--- src/rtl/vram_arbiter.sv ---
// Single-port video RAM arbiter: hard-priority video fetch reads interleaved with
// four-phase CPU reads/writes onto one synchronous RAM.
module vram_arbiter #(
   parameter int unsigned ADDR_W = 16,
   parameter int unsigned DATA_W = 8
) (
   input  logic              I_clock,
   input  logic              I_reset,
   input  logic              I_vid_rden,
   input  logic [ADDR_W-1:0] I_vid_addr,
   output logic [DATA_W-1:0] O_vid_data,
   input  logic              I_cpu_req,
   input  logic              I_cpu_we,
   input  logic [ADDR_W-1:0] I_cpu_addr,
   input  logic [DATA_W-1:0] I_cpu_wdata,
   output logic              O_cpu_ack,
   output logic [DATA_W-1:0] O_cpu_rdata,
   output logic [ADDR_W-1:0] O_ram_addr,
   output logic              O_ram_wren,
   output logic [DATA_W-1:0] O_ram_wdata,
   input  logic [DATA_W-1:0] I_ram_rdata
);

   typedef enum logic [1:0] {StIdle, StVidWait, StCpuWait} state_e;

   state_e              state_q, state_d;
   logic                rden_last_q, rden_last_d;
   logic                vid_pend_q, vid_pend_d;
   logic [DATA_W-1:0]   vid_data_q, vid_data_d;
   logic                cpu_ack_q, cpu_ack_d;
   logic [DATA_W-1:0]   cpu_rdata_q, cpu_rdata_d;
   logic [ADDR_W-1:0]   ram_addr_q, ram_addr_d;
   logic                ram_wren_q, ram_wren_d;
   logic [DATA_W-1:0]   ram_wdata_q, ram_wdata_d;
   logic                vid_edge;

   assign vid_edge = I_vid_rden & ~rden_last_q;

   always_ff @(posedge I_clock or negedge I_reset) begin
      if (!I_reset) begin
         state_q     <= StIdle;
         rden_last_q <= 1'b0;
         vid_pend_q  <= 1'b0;
         vid_data_q  <= '0;
         cpu_ack_q   <= 1'b0;
         cpu_rdata_q <= '0;
         ram_addr_q  <= '0;
         ram_wren_q  <= 1'b0;
         ram_wdata_q <= '0;
      end else begin
         state_q     <= state_d;
         rden_last_q <= rden_last_d;
         vid_pend_q  <= vid_pend_d;
         vid_data_q  <= vid_data_d;
         cpu_ack_q   <= cpu_ack_d;
         cpu_rdata_q <= cpu_rdata_d;
         ram_addr_q  <= ram_addr_d;
         ram_wren_q  <= ram_wren_d;
         ram_wdata_q <= ram_wdata_d;
      end
   end

   always_comb begin
      state_d     = state_q;
      rden_last_d = I_vid_rden;
      vid_pend_d  = vid_pend_q;
      vid_data_d  = vid_data_q;
      cpu_ack_d   = cpu_ack_q;
      cpu_rdata_d = cpu_rdata_q;
      ram_addr_d  = ram_addr_q;
      ram_wren_d  = ram_wren_q;
      ram_wdata_d = ram_wdata_q;

      if (!I_cpu_req) begin
         cpu_ack_d = 1'b0;
      end

      unique case (state_q)
         StIdle: begin
            if (vid_edge || vid_pend_q) begin
               ram_addr_d = I_vid_addr;
               ram_wren_d = 1'b0;
               vid_pend_d = 1'b0;
               state_d    = StVidWait;
            end else if (I_cpu_req && !cpu_ack_q) begin
               ram_addr_d  = I_cpu_addr;
               ram_wdata_d = I_cpu_wdata;
               ram_wren_d  = I_cpu_we;
               state_d     = StCpuWait;
            end else begin
               ram_wren_d = 1'b0;
            end
         end
         StVidWait: begin
            vid_data_d = I_ram_rdata;
            if (vid_edge) begin
               vid_pend_d = 1'b1;
            end
            state_d = StIdle;
         end
         StCpuWait: begin
            ram_wren_d = 1'b0;
            // wren still holds the accepted direction during this cycle
            if (!ram_wren_q) begin
               cpu_rdata_d = I_ram_rdata;
            end
            cpu_ack_d = 1'b1;
            if (vid_edge) begin
               vid_pend_d = 1'b1;
            end
            state_d = StIdle;
         end
         default: state_d = StIdle;
      endcase
   end

   assign O_vid_data  = vid_data_q;
   assign O_cpu_ack   = cpu_ack_q;
   assign O_cpu_rdata = cpu_rdata_q;
   assign O_ram_addr  = ram_addr_q;
   assign O_ram_wren  = ram_wren_q;
   assign O_ram_wdata = ram_wdata_q;

endmodule

--- config.mk ---
export PLATFORM = ihp-sg13g2
export DESIGN_NAME = vram_arbiter
export DESIGN_NICKNAME = d
export VERILOG_FILES = /design/src/rtl/vram_arbiter.sv
export SDC_FILE = /design/constraint.sdc
export NUM_CORES = 1
export LEC_CHECK = 0
export BUFFER_PORTS_ARGS = -buffer_cell sg13g2_buf_2
export CAP_MARGIN = 0
export CELL_PAD_IN_SITES_DETAIL_PLACEMENT = 1
export CELL_PAD_IN_SITES_GLOBAL_PLACEMENT = 2
export CORE_MARGIN = 20
export CORE_UTILIZATION = 30
export CTS_CLUSTER_DIAMETER = 120
export DETAILED_ROUTE_END_ITERATION = 10
export HOLD_SLACK_MARGIN = 0.03
export PLACE_DENSITY = 0.78
export SYNTH_ARGS = -nofsm -noshare
export SYNTH_HDL_FRONTEND = slang
export SYNTH_SLANG_ARGS = --single-unit
--- constraint.sdc ---
create_clock -name I_clock -period 1.1 [get_ports I_clock]
set_clock_uncertainty 0.2 [all_clocks]
set_input_delay 0.11 -clock I_clock [delete_from_list [all_inputs] [get_ports I_clock]]
set_output_delay 0.11 -clock I_clock [all_outputs]
set_load 0.005 [all_outputs]
Yosys cells after proc, flatten, opt, wreduce, memory -nomap -nowiden
Index checks and enable logic that the tools add are counted.

Register bits: 46. Output and inout bits: 42.

Equal/unequal tests: 6. Multiplexer cells: 13. Bitwise gates (word level): 4. Reduce and logical (&&, ||, !) cells: 12.

Operator list (number): 16-bit 2-to-1 mux (2); 1-bit 2-to-1 mux (6); 2-bit 2-to-1 mux (3); 3-bit AND reduction (2); 2-bit nonzero test (3); 2-bit by 1-bit != test with 1-bit output (second input constant) (2); 1-bit case mux with 2 select lines (2); 2-bit AND reduction (2); 3-bit != test (second input constant) (1); 1-bit NOT (3); 2-bit by 1-bit equality test with 1-bit output (second input constant) (1); 2-bit equality test (second input constant) (1); 2-bit zero test (1); 2-bit != test (second input constant) (1); 2-bit OR reduction (1); 1-bit bitwise AND (1); 1-bit logical AND (1); 1-bit zero test (1); 1-bit logical OR (1).

Longest topological paths before layout
Gate-level depths: netlist (run 1).

Depth after elaboration: 5. Gate-level depth with buffers: 6. Depth with buffers taken out: 4.

Least setup slack after synthesis (run 1)
Ideal clock, no wire load.

Path kind: flip-flop to flip-flop. Start point: register state_q[0]. End point: register ram_addr_q[10], in the netlist O_ram_addr[10]. Library setup time: 0.122 ns. Data arrival time: 0.776 ns. Required time: 0.778 ns. Path slack: 0.002 ns. Cell stages (with the launch flop): 5. Path buffers: 1. Clock period less this slack: 1.098 ns. Path through: dfrbpq_1 or2_1 a21oi_2 buf_8 mux2_1.

Word-level cells in the longest chain between the ends: 2.

RTL lines: from (decl) (line 26) `state_e state_q, state_d;`; from (signal assigned) (line 41) `state_q <= StIdle;`; from (signal assigned) (line 51) `state_q <= state_d;`; 2-bit zero test (line 78) `unique case (state_q)`; 2-bit AND reduction (no source line); to (signal assigned) (line 57) `ram_addr_q <= ram_addr_d;`; to (decl) (line 32) `logic [ADDR_W-1:0] ram_addr_q, ram_addr_d;`.

Every way passes these cells. A chain may end at the register's enable or synchronous reset.

Final worst setup path (run 1)
Start point: register rden_last_q. End point: register ram_addr_q[9], in the netlist O_ram_addr[9].

Word-level cells in the longest chain between the ends: 5. Elaborated cells between the ends (all ways): 6. Those cells by class: 1 x mux; 2 x bitwise; 3 x reduce/logical.

RTL lines: from (decl) (line 27) `logic rden_last_q, rden_last_d;`; from (signal assigned) (line 52) `rden_last_q <= rden_last_d;`; 1-bit NOT (*) (line 37) `assign vid_edge = I_vid_rden & ~rden_last_q;`; 1-bit bitwise AND (*) (line 37); 1-bit logical OR (*) (line 80) `if (vid_edge || vid_pend_q) begin`; 2-bit nonzero test (no source line); 2-bit AND reduction (no source line).

Mark *: on every way between the ends. The rest lies on a longest branch, timed or not.

==> flow_summary.toml, run 1 <==
[drt]
routed_wl_um = 9009
wl_per_cell_um = 29.25
dr_wl_metal3_um = 4064
final_antenna_net_count = 0
drt_iter0_markers = 32
drtPass1Iterations = 4
vias = 1474
drt-metal2-wl_um = 4938
post-route-drc-count = 0
top_layer = "Metal4"
vias_per_cell = 4.786
wl_metal4_um = 5

[global_route]
grt_pass1_vias = 1759
grt_first_pass_wirelength_um = 12900
grt_max_degree = 9
overflow = 0
grt_util_all_layers_pct = 5.483
antenna_found_initial = 0

[cts]
clk_latency_ns = 0.22
clkSlewWorstSetupHoldPaths_ns = 0.04
cts.htree.levels = 3
clockBufferDepth = 2
clock-sinks = 46
cts.root.buffer_cell = "buf_4"
cts_made_buffers = 9
cts_tree = "done"

[floorplanning]
placementRows = 28
die-area_um2 = 22120
design.core.area_um2 = 11480
nWellTaps = 0
die-width_um = 148.7
start_util_pct = 30.89
num_io_pins = 95
fp.dieH_um = 148.7

[synthesis]
syn_avg_cell_area_um2 = 28.38
synth_cell_types = 16
syn_inst = 125
synth-seq-cells = 46
synth_area_um2 = 3547
synth_nets = 178
yosysWarnings = 1
yosysSeqAreaShare_pct = 63.53

[layout]
diodes = 0
nets = 361
fin_util_pct = 49.64
area_growth_pct = 60.66
fin_cells = 308
drive_gt1_share_pct = 44.48

[timing]
setup_viol = 12
max_freq_mhz = 876.7
slew_violations = 0
final_period_minus_worst_setup_slack_ns = 1.141
maxSlewHeadroom_pct = 93.80
rsz0062_at_grt = "yes"
fin_crit_sh_pct = 103.7
setup_tns_ns = -0.3034
hold_slack_ns = -0.2120
drv_fanout = 0
worst_slew_pin_slew_ns = 0.1555
hold_violations = 3
setup_ws_ns = -0.04058

[outcome]
status = "complete, but fails checks"
violations = "negative hold slack, negative setup slack"

[critical_path]
worstSetupPathType = "flop to flop"
worstPathMaxFanout = 8
start_kind = "flop"
arrival_ns = 1.05
worstSetupEndpointType = "flop"
required_ns = 1.01

[power_and_ir_drop]
peakVddDrop_mv = 12.28
power_density_nw_per_um2 = 1123
leakage_nw = 391.8

[place]
io_buffers = 94
dp_hpwl_um = 6475
place_congestion = 0.5956
dp_cells = 239

[worst_hold_path]
hold_class = "input pin to flop"

[run]
maxCapViolCount = 0
-- critical path, cell delays in order (launching register included) --
cell and delay [ns]:
dfrbpq_1 0.18, inv_2 0.03, a21oi_2 0.13, buf_8 0.13, buf_16 0.08, mux2_1 0.16, mux2_1 0.11
-- sequential cells by signal (all words and copies together) (netlist names) --
signal       count
O_ram_wren       1
O_vid_data       8
state_q          2
O_cpu_rdata      8
vid_pend_q       1
rden_last_q      1
O_ram_addr      16
O_cpu_ack        1
O_ram_wdata      8
-- synth_stat cells (all sizes together) --
cell / n / area (µm²)
buf: 6 / 101.6
mux2: 56 / 1027
or2: 1 / 9.072
dfrbpq: 46 / 2253
and2: 3 / 27.22
nand2b: 1 / 9.072
inv: 1 / 5.443
nor2: 2 / 14.52
nor2b: 4 / 36.29
a21oi: 3 / 38.10
a21o: 2 / 25.40
-- metal layers --
layer,up-vias,global-route usage (%)
Metal3,2,8.778
Metal5,-,0
Metal2,630,13.75
Metal1,842,-
Metal4,0,0
-- layout make-up --
class                           instances  area (µm²)
Inverter                                1       7.258
Sequential cell                        46        2259
Fill cell                             701        5782
Clock buffer                            9       130.6
Multi-Input combinational cell         72        1208
Timing Repair Buffer                  178        2083
Clock inverter                          2       10.89
-- power by group --
part	internal, mW	switching, mW	total, mW
registers	3.34	0.265	3.60
clock network	0.306	0.351	0.658
logic	1.45	0.690	2.14
total	5.09	1.31	6.40
-- cell usage in the layout (no fill, tap or decap), types with 2 or more instances in the layout --
cell type      synthesis  routed
mux2_2                 6       6
a21oi_2                2       2
dlygate4sd3_1          0      50
and2_1                 3       2
nor2b_2                0       3
a21o_1                 2       2
inv_1                  1       2
dfrbpq_2               0       3
dfrbpq_1              46      43
buf_4                  1       9
buf_2                  1     102
buf_1                  1      18
buf_8                  3       7
mux2_1                50      50
-- worst paths after layout --
| path | start | end | slack (ns) | cells past startpoint |
|---|---|---|---|---|
| worst max-delay path | rden_last_q | O_ram_addr[9] | -0.04 | 6 |
| worst min-delay path | I_vid_rden | rden_last_q | -0.21 | 1 |
| worst max register to register | rden_last_q | O_ram_addr[9] | -0.04 | 6 |
| worst min register to register | O_ram_addr[11] | O_ram_addr[11] | 0.12 | 1 |
| max in group asynchronous | I_reset | O_ram_addr[6] | 0.09 | 4 |
| min in group asynchronous | I_reset | O_ram_wdata[1] | 0.32 | 2 |
-- cells by family (layout without fill, tap and decap cells) --
family	count (synthesis)	after routing	share of synthesized area [%]
buffers and inverters	7	190	3.018
AO/OA/AOI/OAI	5	5	1.790
multiplexers	56	56	28.95
AND/OR/NAND/NOR	11	11	2.711
flip-flops	46	46	63.53
-- through the flow --
stage	setup WS [ns]	area, µm²	power [mW]
2_1_floorplan	0.002138	3547	4.573
3_5_place_dp	-0.05842	4639	5.581
5_1_grt	-0.1079	5699	6.718
6_report	-0.04058	5699	6.398
3_3_place_gp	-0.02161	4639	5.551
4_1_cts	-0.05657	5610	6.389
-- what timing repair did --
item                                    CTS  global route
endpoints found under the setup margin   22            32
setup buffers                             4             5
endpoints found under the hold margin    48             4
pin swaps                                 2             3
hold buffers                             48             2
resized for setup                         8             6
(Power assumes the default switching activity.)
==> run 2, diff against run 1 <==
--- a/config.mk
+++ b/config.mk
@@ -5,16 +5,17 @@
 export SDC_FILE = /design/constraint.sdc
 export NUM_CORES = 1
 export LEC_CHECK = 0
+export ABC_AREA = 1
 export BUFFER_PORTS_ARGS = -buffer_cell sg13g2_buf_2
 export CAP_MARGIN = 0
 export CELL_PAD_IN_SITES_DETAIL_PLACEMENT = 1
 export CELL_PAD_IN_SITES_GLOBAL_PLACEMENT = 2
 export CORE_MARGIN = 20
-export CORE_UTILIZATION = 30
+export CORE_UTILIZATION = 27
 export CTS_CLUSTER_DIAMETER = 120
 export DETAILED_ROUTE_END_ITERATION = 10
 export HOLD_SLACK_MARGIN = 0.03
-export PLACE_DENSITY = 0.78
+export PLACE_DENSITY = 0.77
 export SYNTH_ARGS = -nofsm -noshare
 export SYNTH_HDL_FRONTEND = slang
 export SYNTH_SLANG_ARGS = --single-unit
==> flow_summary.toml, run 2 <==
[power_and_ir_drop]
seqPwrFrac_pct = 56.5
peakVddDrop_mv = 8.269
power_switching_share_pct = 25.55
clkPwrFrac_pct = 10.9
power_density_nw_per_um2 = 1033
power.internal_mw = 4.641
power_switching_mw = 1.593
share_comb_of_total_power_pct = 32.6
leakage_nw = 470.7

[drt]
final_antenna_net_count = 0
vias_per_cell = 4.877
routed_wl_um = 10390
post-route-drc-count = 0
drtPass1Iterations = 4
wl_per_cell_um = 24.63
vias = 2058
drt_iter0_markers = 55

[cts]
cts.htree.levels = 3
clockBufferDepth = 2
clk_latency_ns = 0.23
clock-sinks = 46
ctsHoldBuffers = 51
clkSlewWorstSetupHoldPaths_ns = 0.05
cts_tree = "done"
cts.root.buffer_cell = "buf_4"
cts_made_buffers = 9

[layout]
area_growth_pct = 59.80
fill_cells = 943
drive_gt1_share_pct = 37.68
largest_reg_flops = 16
layout_commonest_cell = "buf_2"
nets = 475
fin_cells = 422
layout_common_cells = "buf_2, nand2_1, dlygate4sd3_1"
stdcell_area_um2 = 6037
diodes = 0

[critical_path]
worstSetupPathType = "flop to flop"
required_ns = 1.00
worstSetupEndpointType = "flop"
arrival_ns = 0.99
crit_chain = "inv_2 -> nand2_2 -> nand2_2 -> nor2_2 -> buf_8 -> nand2_2 -> o21ai_1"
worstPathMaxFanout = 7
cpPeakStageDelay_ns = 0.18
crit_top_cell = "nand2_2"
start_kind = "flop"
crit_slowest_cell = "dfrbpq_1"

[floorplanning]
design.core.area_um2 = 13390
fp.dieH_um = 158.3
die-area_um2 = 25050
placementRows = 30
die-width_um = 158.3
nWellTaps = 0
start_util_pct = 28.21
num_io_pins = 95

[global_route]
overflow = 0
grt_max_degree = 9
grt_pass1_vias = 2366
grt_util_all_layers_pct = 5.809
antenna_found_initial = 0
grt_first_pass_wirelength_um = 15780

[synthesis]
synth_most_common_cell = "nand2_1"
synth_top_area_share_pct = 59.65
syn_inst = 237
syn_avg_cell_area_um2 = 15.94
synth-seq-cells = 46
synth_top_area_cell = "dfrbpq_1"
synth_nets = 290
yosysWarnings = 1
yosysSeqAreaShare_pct = 59.65
synth_ff_type = "dfrbpq_1"
synthTopCellsByArea = "dfrbpq_1, nand2_1, nand3_1"
synth_area_um2 = 3778
synth_cell_types = 14
ys_top_cells_by_count = "nand2_1, dfrbpq_1, nand3_1"

[place]
place_congestion = 0.5261
dp_hpwl_um = 7684
dp_cells = 357
io_buffers = 94
dpl_cell_area_um2 = 4875
post-place-ws_ns = -0.03616

[timing]
hold_slack_ns = -0.1345
worst_slew_pin_slew_ns = 0.2470
drv_fanout = 0
max_freq_mhz = 913.5
setup_viol = 0
fin_crit_sh_pct = 99.52
maxSlewHeadroom_pct = 90.15
final_period_minus_worst_setup_slack_ns = 1.095
slew_violations = 0
rsz0062_at_grt = "yes"
hold_violations = 2
setup_ws_ns = 0.005260

[run]
maxCapViolCount = 0

[outcome]
violations = "negative hold slack"
status = "complete, but fails checks"

[worst_hold_path]
hold_class = "input pin to flop"
-- run 2: cell types whose count changed after synthesis, sizes merged, moves of 21 or more --
cell / previous run / this run
nand2: 0 / 96
mux2: 56 / 0
nand3: 0 / 32
o21ai: 0 / 25
inv: 1 / 22
-- run 2: path summary, 6_finish.rpt --
check                               start             end  slack, ns  cells after the start
min                             I_cpu_req       O_cpu_ack      -0.13                      2
min reg2reg                O_cpu_rdata[3]  O_cpu_rdata[3]       0.09                      2
max in group asynchronous         I_reset   O_ram_addr[8]       0.09                      3
max                           rden_last_q  O_ram_wdata[4]      0.005                      7
min in group asynchronous         I_reset  O_ram_wdata[7]       0.29                      2
max reg2reg                   rden_last_q  O_ram_wdata[4]      0.005                      7
-- run 2: layer usage --
layer | global-route usage, % | routed length [µm] | vias to the layer above
Metal4 | 0 | 15 | 0
Metal2 | 14.89 | 5817 | 895
Metal5 | 0 | 0 | -
Metal3 | 9.004 | 4561 | 6
Metal1 | - | - | 1157
-- run 2: cell type report --
type                            count  area (µm²)  area share, %
Sequential cell                    46        2255          37.36
Inverter                           22       123.4          2.044
Clock buffer                        9       130.6          2.164
Clock inverter                      2       10.89         0.1803
Multi-Input combinational cell    160        1410          23.35
Timing Repair Buffer              183        2107          34.90
-- run 2: kinds of logic (layout without fill, tap and decap cells) --
kind of cell / Yosys count / after routing / share of synthesized area, %
and+or+nand+nor: 132 / 132 / 27.62
DFF: 46 / 46 / 59.65
buffers and inverters: 31 / 216 / 5.812
AOI/OAI and AO/OA: 28 / 28 / 6.916
-- run 2: stage by stage --
stage | hold slack (ns) | total power, mW | setup TNS [ns] | util (%)
3_5_place_dp | 0.01699 | 5.341 | -0.3181 | 36.41
3_3_place_gp | 0.01504 | 5.292 | -0.1855 | 36.41
6_report | -0.1345 | 6.234 | 0 | 45.08
2_1_floorplan | -0.05777 | 4.292 | 0 | -
4_1_cts | -0.1450 | 6.152 | -0.05656 | 43.83
5_1_grt | -0.1586 | 6.659 | -1.204 | 45.08
-- run 2: worst max-delay path, delay by kind of cell (launching register included) --
kind                   cells  cell delay (ns)
DFF                        1             0.18
and+or+nand+nor            4             0.37
buffers and inverters      2             0.15
AOI/OAI and AO/OA          1             0.05
-- run 2: power by group through the flow --
stage	sequential [mW]	combinational [mW]	clock [mW]
2_1_floorplan	3.53	0.765	0
3_3_place_gp	3.55	1.74	0
3_5_place_dp	3.55	1.79	0
4_1_cts	3.53	1.92	0.710
5_1_grt	3.60	2.28	0.780
6_report	3.52	2.03	0.682
-- run 2: what timing repair did --
item | in CTS | in global routing
endpoints found under the hold margin | 53 | 2
gates resized for setup | 1 | 41
pin swaps | 3 | 3
setup buffers | 3 | 4
endpoints found under the setup margin | 24 | 28
==> run 3, diff against run 2 <==
--- a/config.mk
+++ b/config.mk
@@ -16,6 +16,7 @@
 export DETAILED_ROUTE_END_ITERATION = 10
 export HOLD_SLACK_MARGIN = 0.03
 export PLACE_DENSITY = 0.77
+export SETUP_SLACK_MARGIN = 0.3
 export SYNTH_ARGS = -nofsm -noshare
 export SYNTH_HDL_FRONTEND = slang
 export SYNTH_SLANG_ARGS = --single-unit
==> flow_summary.toml, run 3 (synthesized netlist as in run 2, its figures left out) <==
[critical_path]
crit_slowest_cell = "dfrbpq_2"
required_ns = 1.01
crit_top_cell = "nand2_2"
arrival_ns = 1.01
start_kind = "flop"
worstPathMaxFanout = 4
worst-path-buf-inv = 2
worstSetupPathType = "flop to flop"
worstSetupEndpointType = "flop"
critPathTopFamily = "simple AND/OR/NAND/NOR gates"
crit_chain = "nor2_2 -> buf_1 -> nand2_2 -> nand2_2 -> buf_2 -> nand2_2 -> nand2_1"
cpPeakStageDelay_ns = 0.22

[drt]
final_antenna_net_count = 0
post-route-drc-count = 0
wl_per_cell_um = 24.37
routed_wl_um = 11040
drtPass1Iterations = 4
drt_iter0_markers = 48
vias_per_cell = 4.929
vias = 2233

[global_route]
grt_pass1_vias = 2451
grt_util_all_layers_pct = 5.939
grt_max_degree = 9
overflow = 0
grt_first_pass_wirelength_um = 16480
antenna_found_initial = 0

[timing]
setup_viol = 1
final_period_minus_worst_setup_slack_ns = 1.102
setup_ws_ns = -0.002300
hold_violations = 21
drv_fanout = 0
fin_crit_sh_pct = 100.2
max_freq_mhz = 907.2
worst_slew_pin_slew_ns = 0.2400
slew_violations = 0
hold_slack_ns = -0.07021
maxSlewHeadroom_pct = 90.43
rsz0062_at_grt = "yes"

[layout]
diodes = 0
drive_gt1_share_pct = 40.18
layout_commonest_cell = "buf_2"
area_growth_pct = 66.23
layout_common_cells = "buf_2, nand2_1, buf_1"
nets = 501
largest_reg_flops = 16

[cts]
ctsHoldBuffers = 27
cts_tree = "done"
cts_made_buffers = 9
cts.root.buffer_cell = "buf_4"
clockBufferDepth = 2
clkSlewWorstSetupHoldPaths_ns = 0.05
clock-sinks = 46
clk_latency_ns = 0.22
cts.htree.levels = 3

[floorplanning]
nWellTaps = 0
die-area_um2 = 25050
placementRows = 30
start_util_pct = 28.21
num_io_pins = 95
fp.dieH_um = 158.3
die-width_um = 158.3
design.core.area_um2 = 13390

[power_and_ir_drop]
peakVddDrop_mv = 13.18
p_total_mw = 6.818
power_density_nw_per_um2 = 1086
leakage_nw = 451.8

[place]
io_buffers = 94
place_congestion = 0.5113
dp_hpwl_um = 7873

[worst_hold_path]
hold_class = "input pin to asynchronous set/reset pin"

[outcome]
status = "complete, but fails checks"
violations = "negative hold slack, negative setup slack"

[run]
maxCapViolCount = 0
## run 3: cell types whose count changed in the layout (fill, tap and decap cells not counted), sizes merged
cell,change
buf,+55
dlygate4sd3,-24
## run 3: layout make-up
class | instances | area, µm²
Fill cell | 936 | 7111
Timing Repair Buffer | 209 | 2284
Sequential cell | 46 | 2270
Multi-Input combinational cell | 160 | 1410
Clock buffer | 14 | 166.9
Inverter | 22 | 137.9
Clock inverter | 2 | 10.89
## run 3: layer usage
layer / wire length [µm] / vias to the layer above / global-route usage [%]
Metal2: 6543 / 998 / 16.08
Metal4: 54 / 0 / 0
Metal3: 4441 / 12 / 8.546
Metal5: 0 / - / 0
Metal1: - / 1223 / -
## run 3: what timing repair did
| action | CTS | global route |
|---|---|---|
| endpoints found under the setup margin | 86 | 87 |
| gates resized for setup | 37 | 26 |
| setup buffers | 41 | 14 |
| gates cloned | 0 | 0 |
| pin swaps | 5 | 9 |
| hold endpoints to repair | 50 | 23 |
## run 3: where the power goes
group | switching, mW | internal (mW)
Sequential | 0.223 | 3.30
Clock | 0.382 | 0.358
Combinational | 1.16 | 1.39
## run 3: final timing paths
kind                       slack, ns  cells past startpoint        endpoint            from
min in group I_clock           -0.07                      5  O_ram_addr[10]  I_vid_addr[10]
setup reg to reg              -0.002                      7   O_ram_addr[6]      state_q[0]
max in group asynchronous       0.46                      2   O_ram_addr[5]         I_reset
hold / removal                 -0.07                      1  O_cpu_rdata[0]         I_reset
setup / recovery              -0.002                      7   O_ram_addr[6]      state_q[0]
hold reg to reg                 0.10                      2  O_ram_wdata[2]  O_ram_wdata[2]
## run 3: stage by stage
step | setup slack (ns) | area (µm²) | instances | TNS, ns | utilization, %
2_1_floorplan | 0.02590 | 3827 | 237 | 0 | -
3_3_place_gp | -0.02687 | 4937 | 355 | -0.1004 | 36.87
3_5_place_dp | -0.05130 | 4937 | 355 | -0.3873 | 36.87
4_1_cts | 0.03329 | 6035 | 439 | 0 | 45.07
5_1_grt | -0.04572 | 6280 | 453 | -0.7220 | 46.90
6_report | -0.002300 | 6280 | 453 | -0.002300 | 46.90
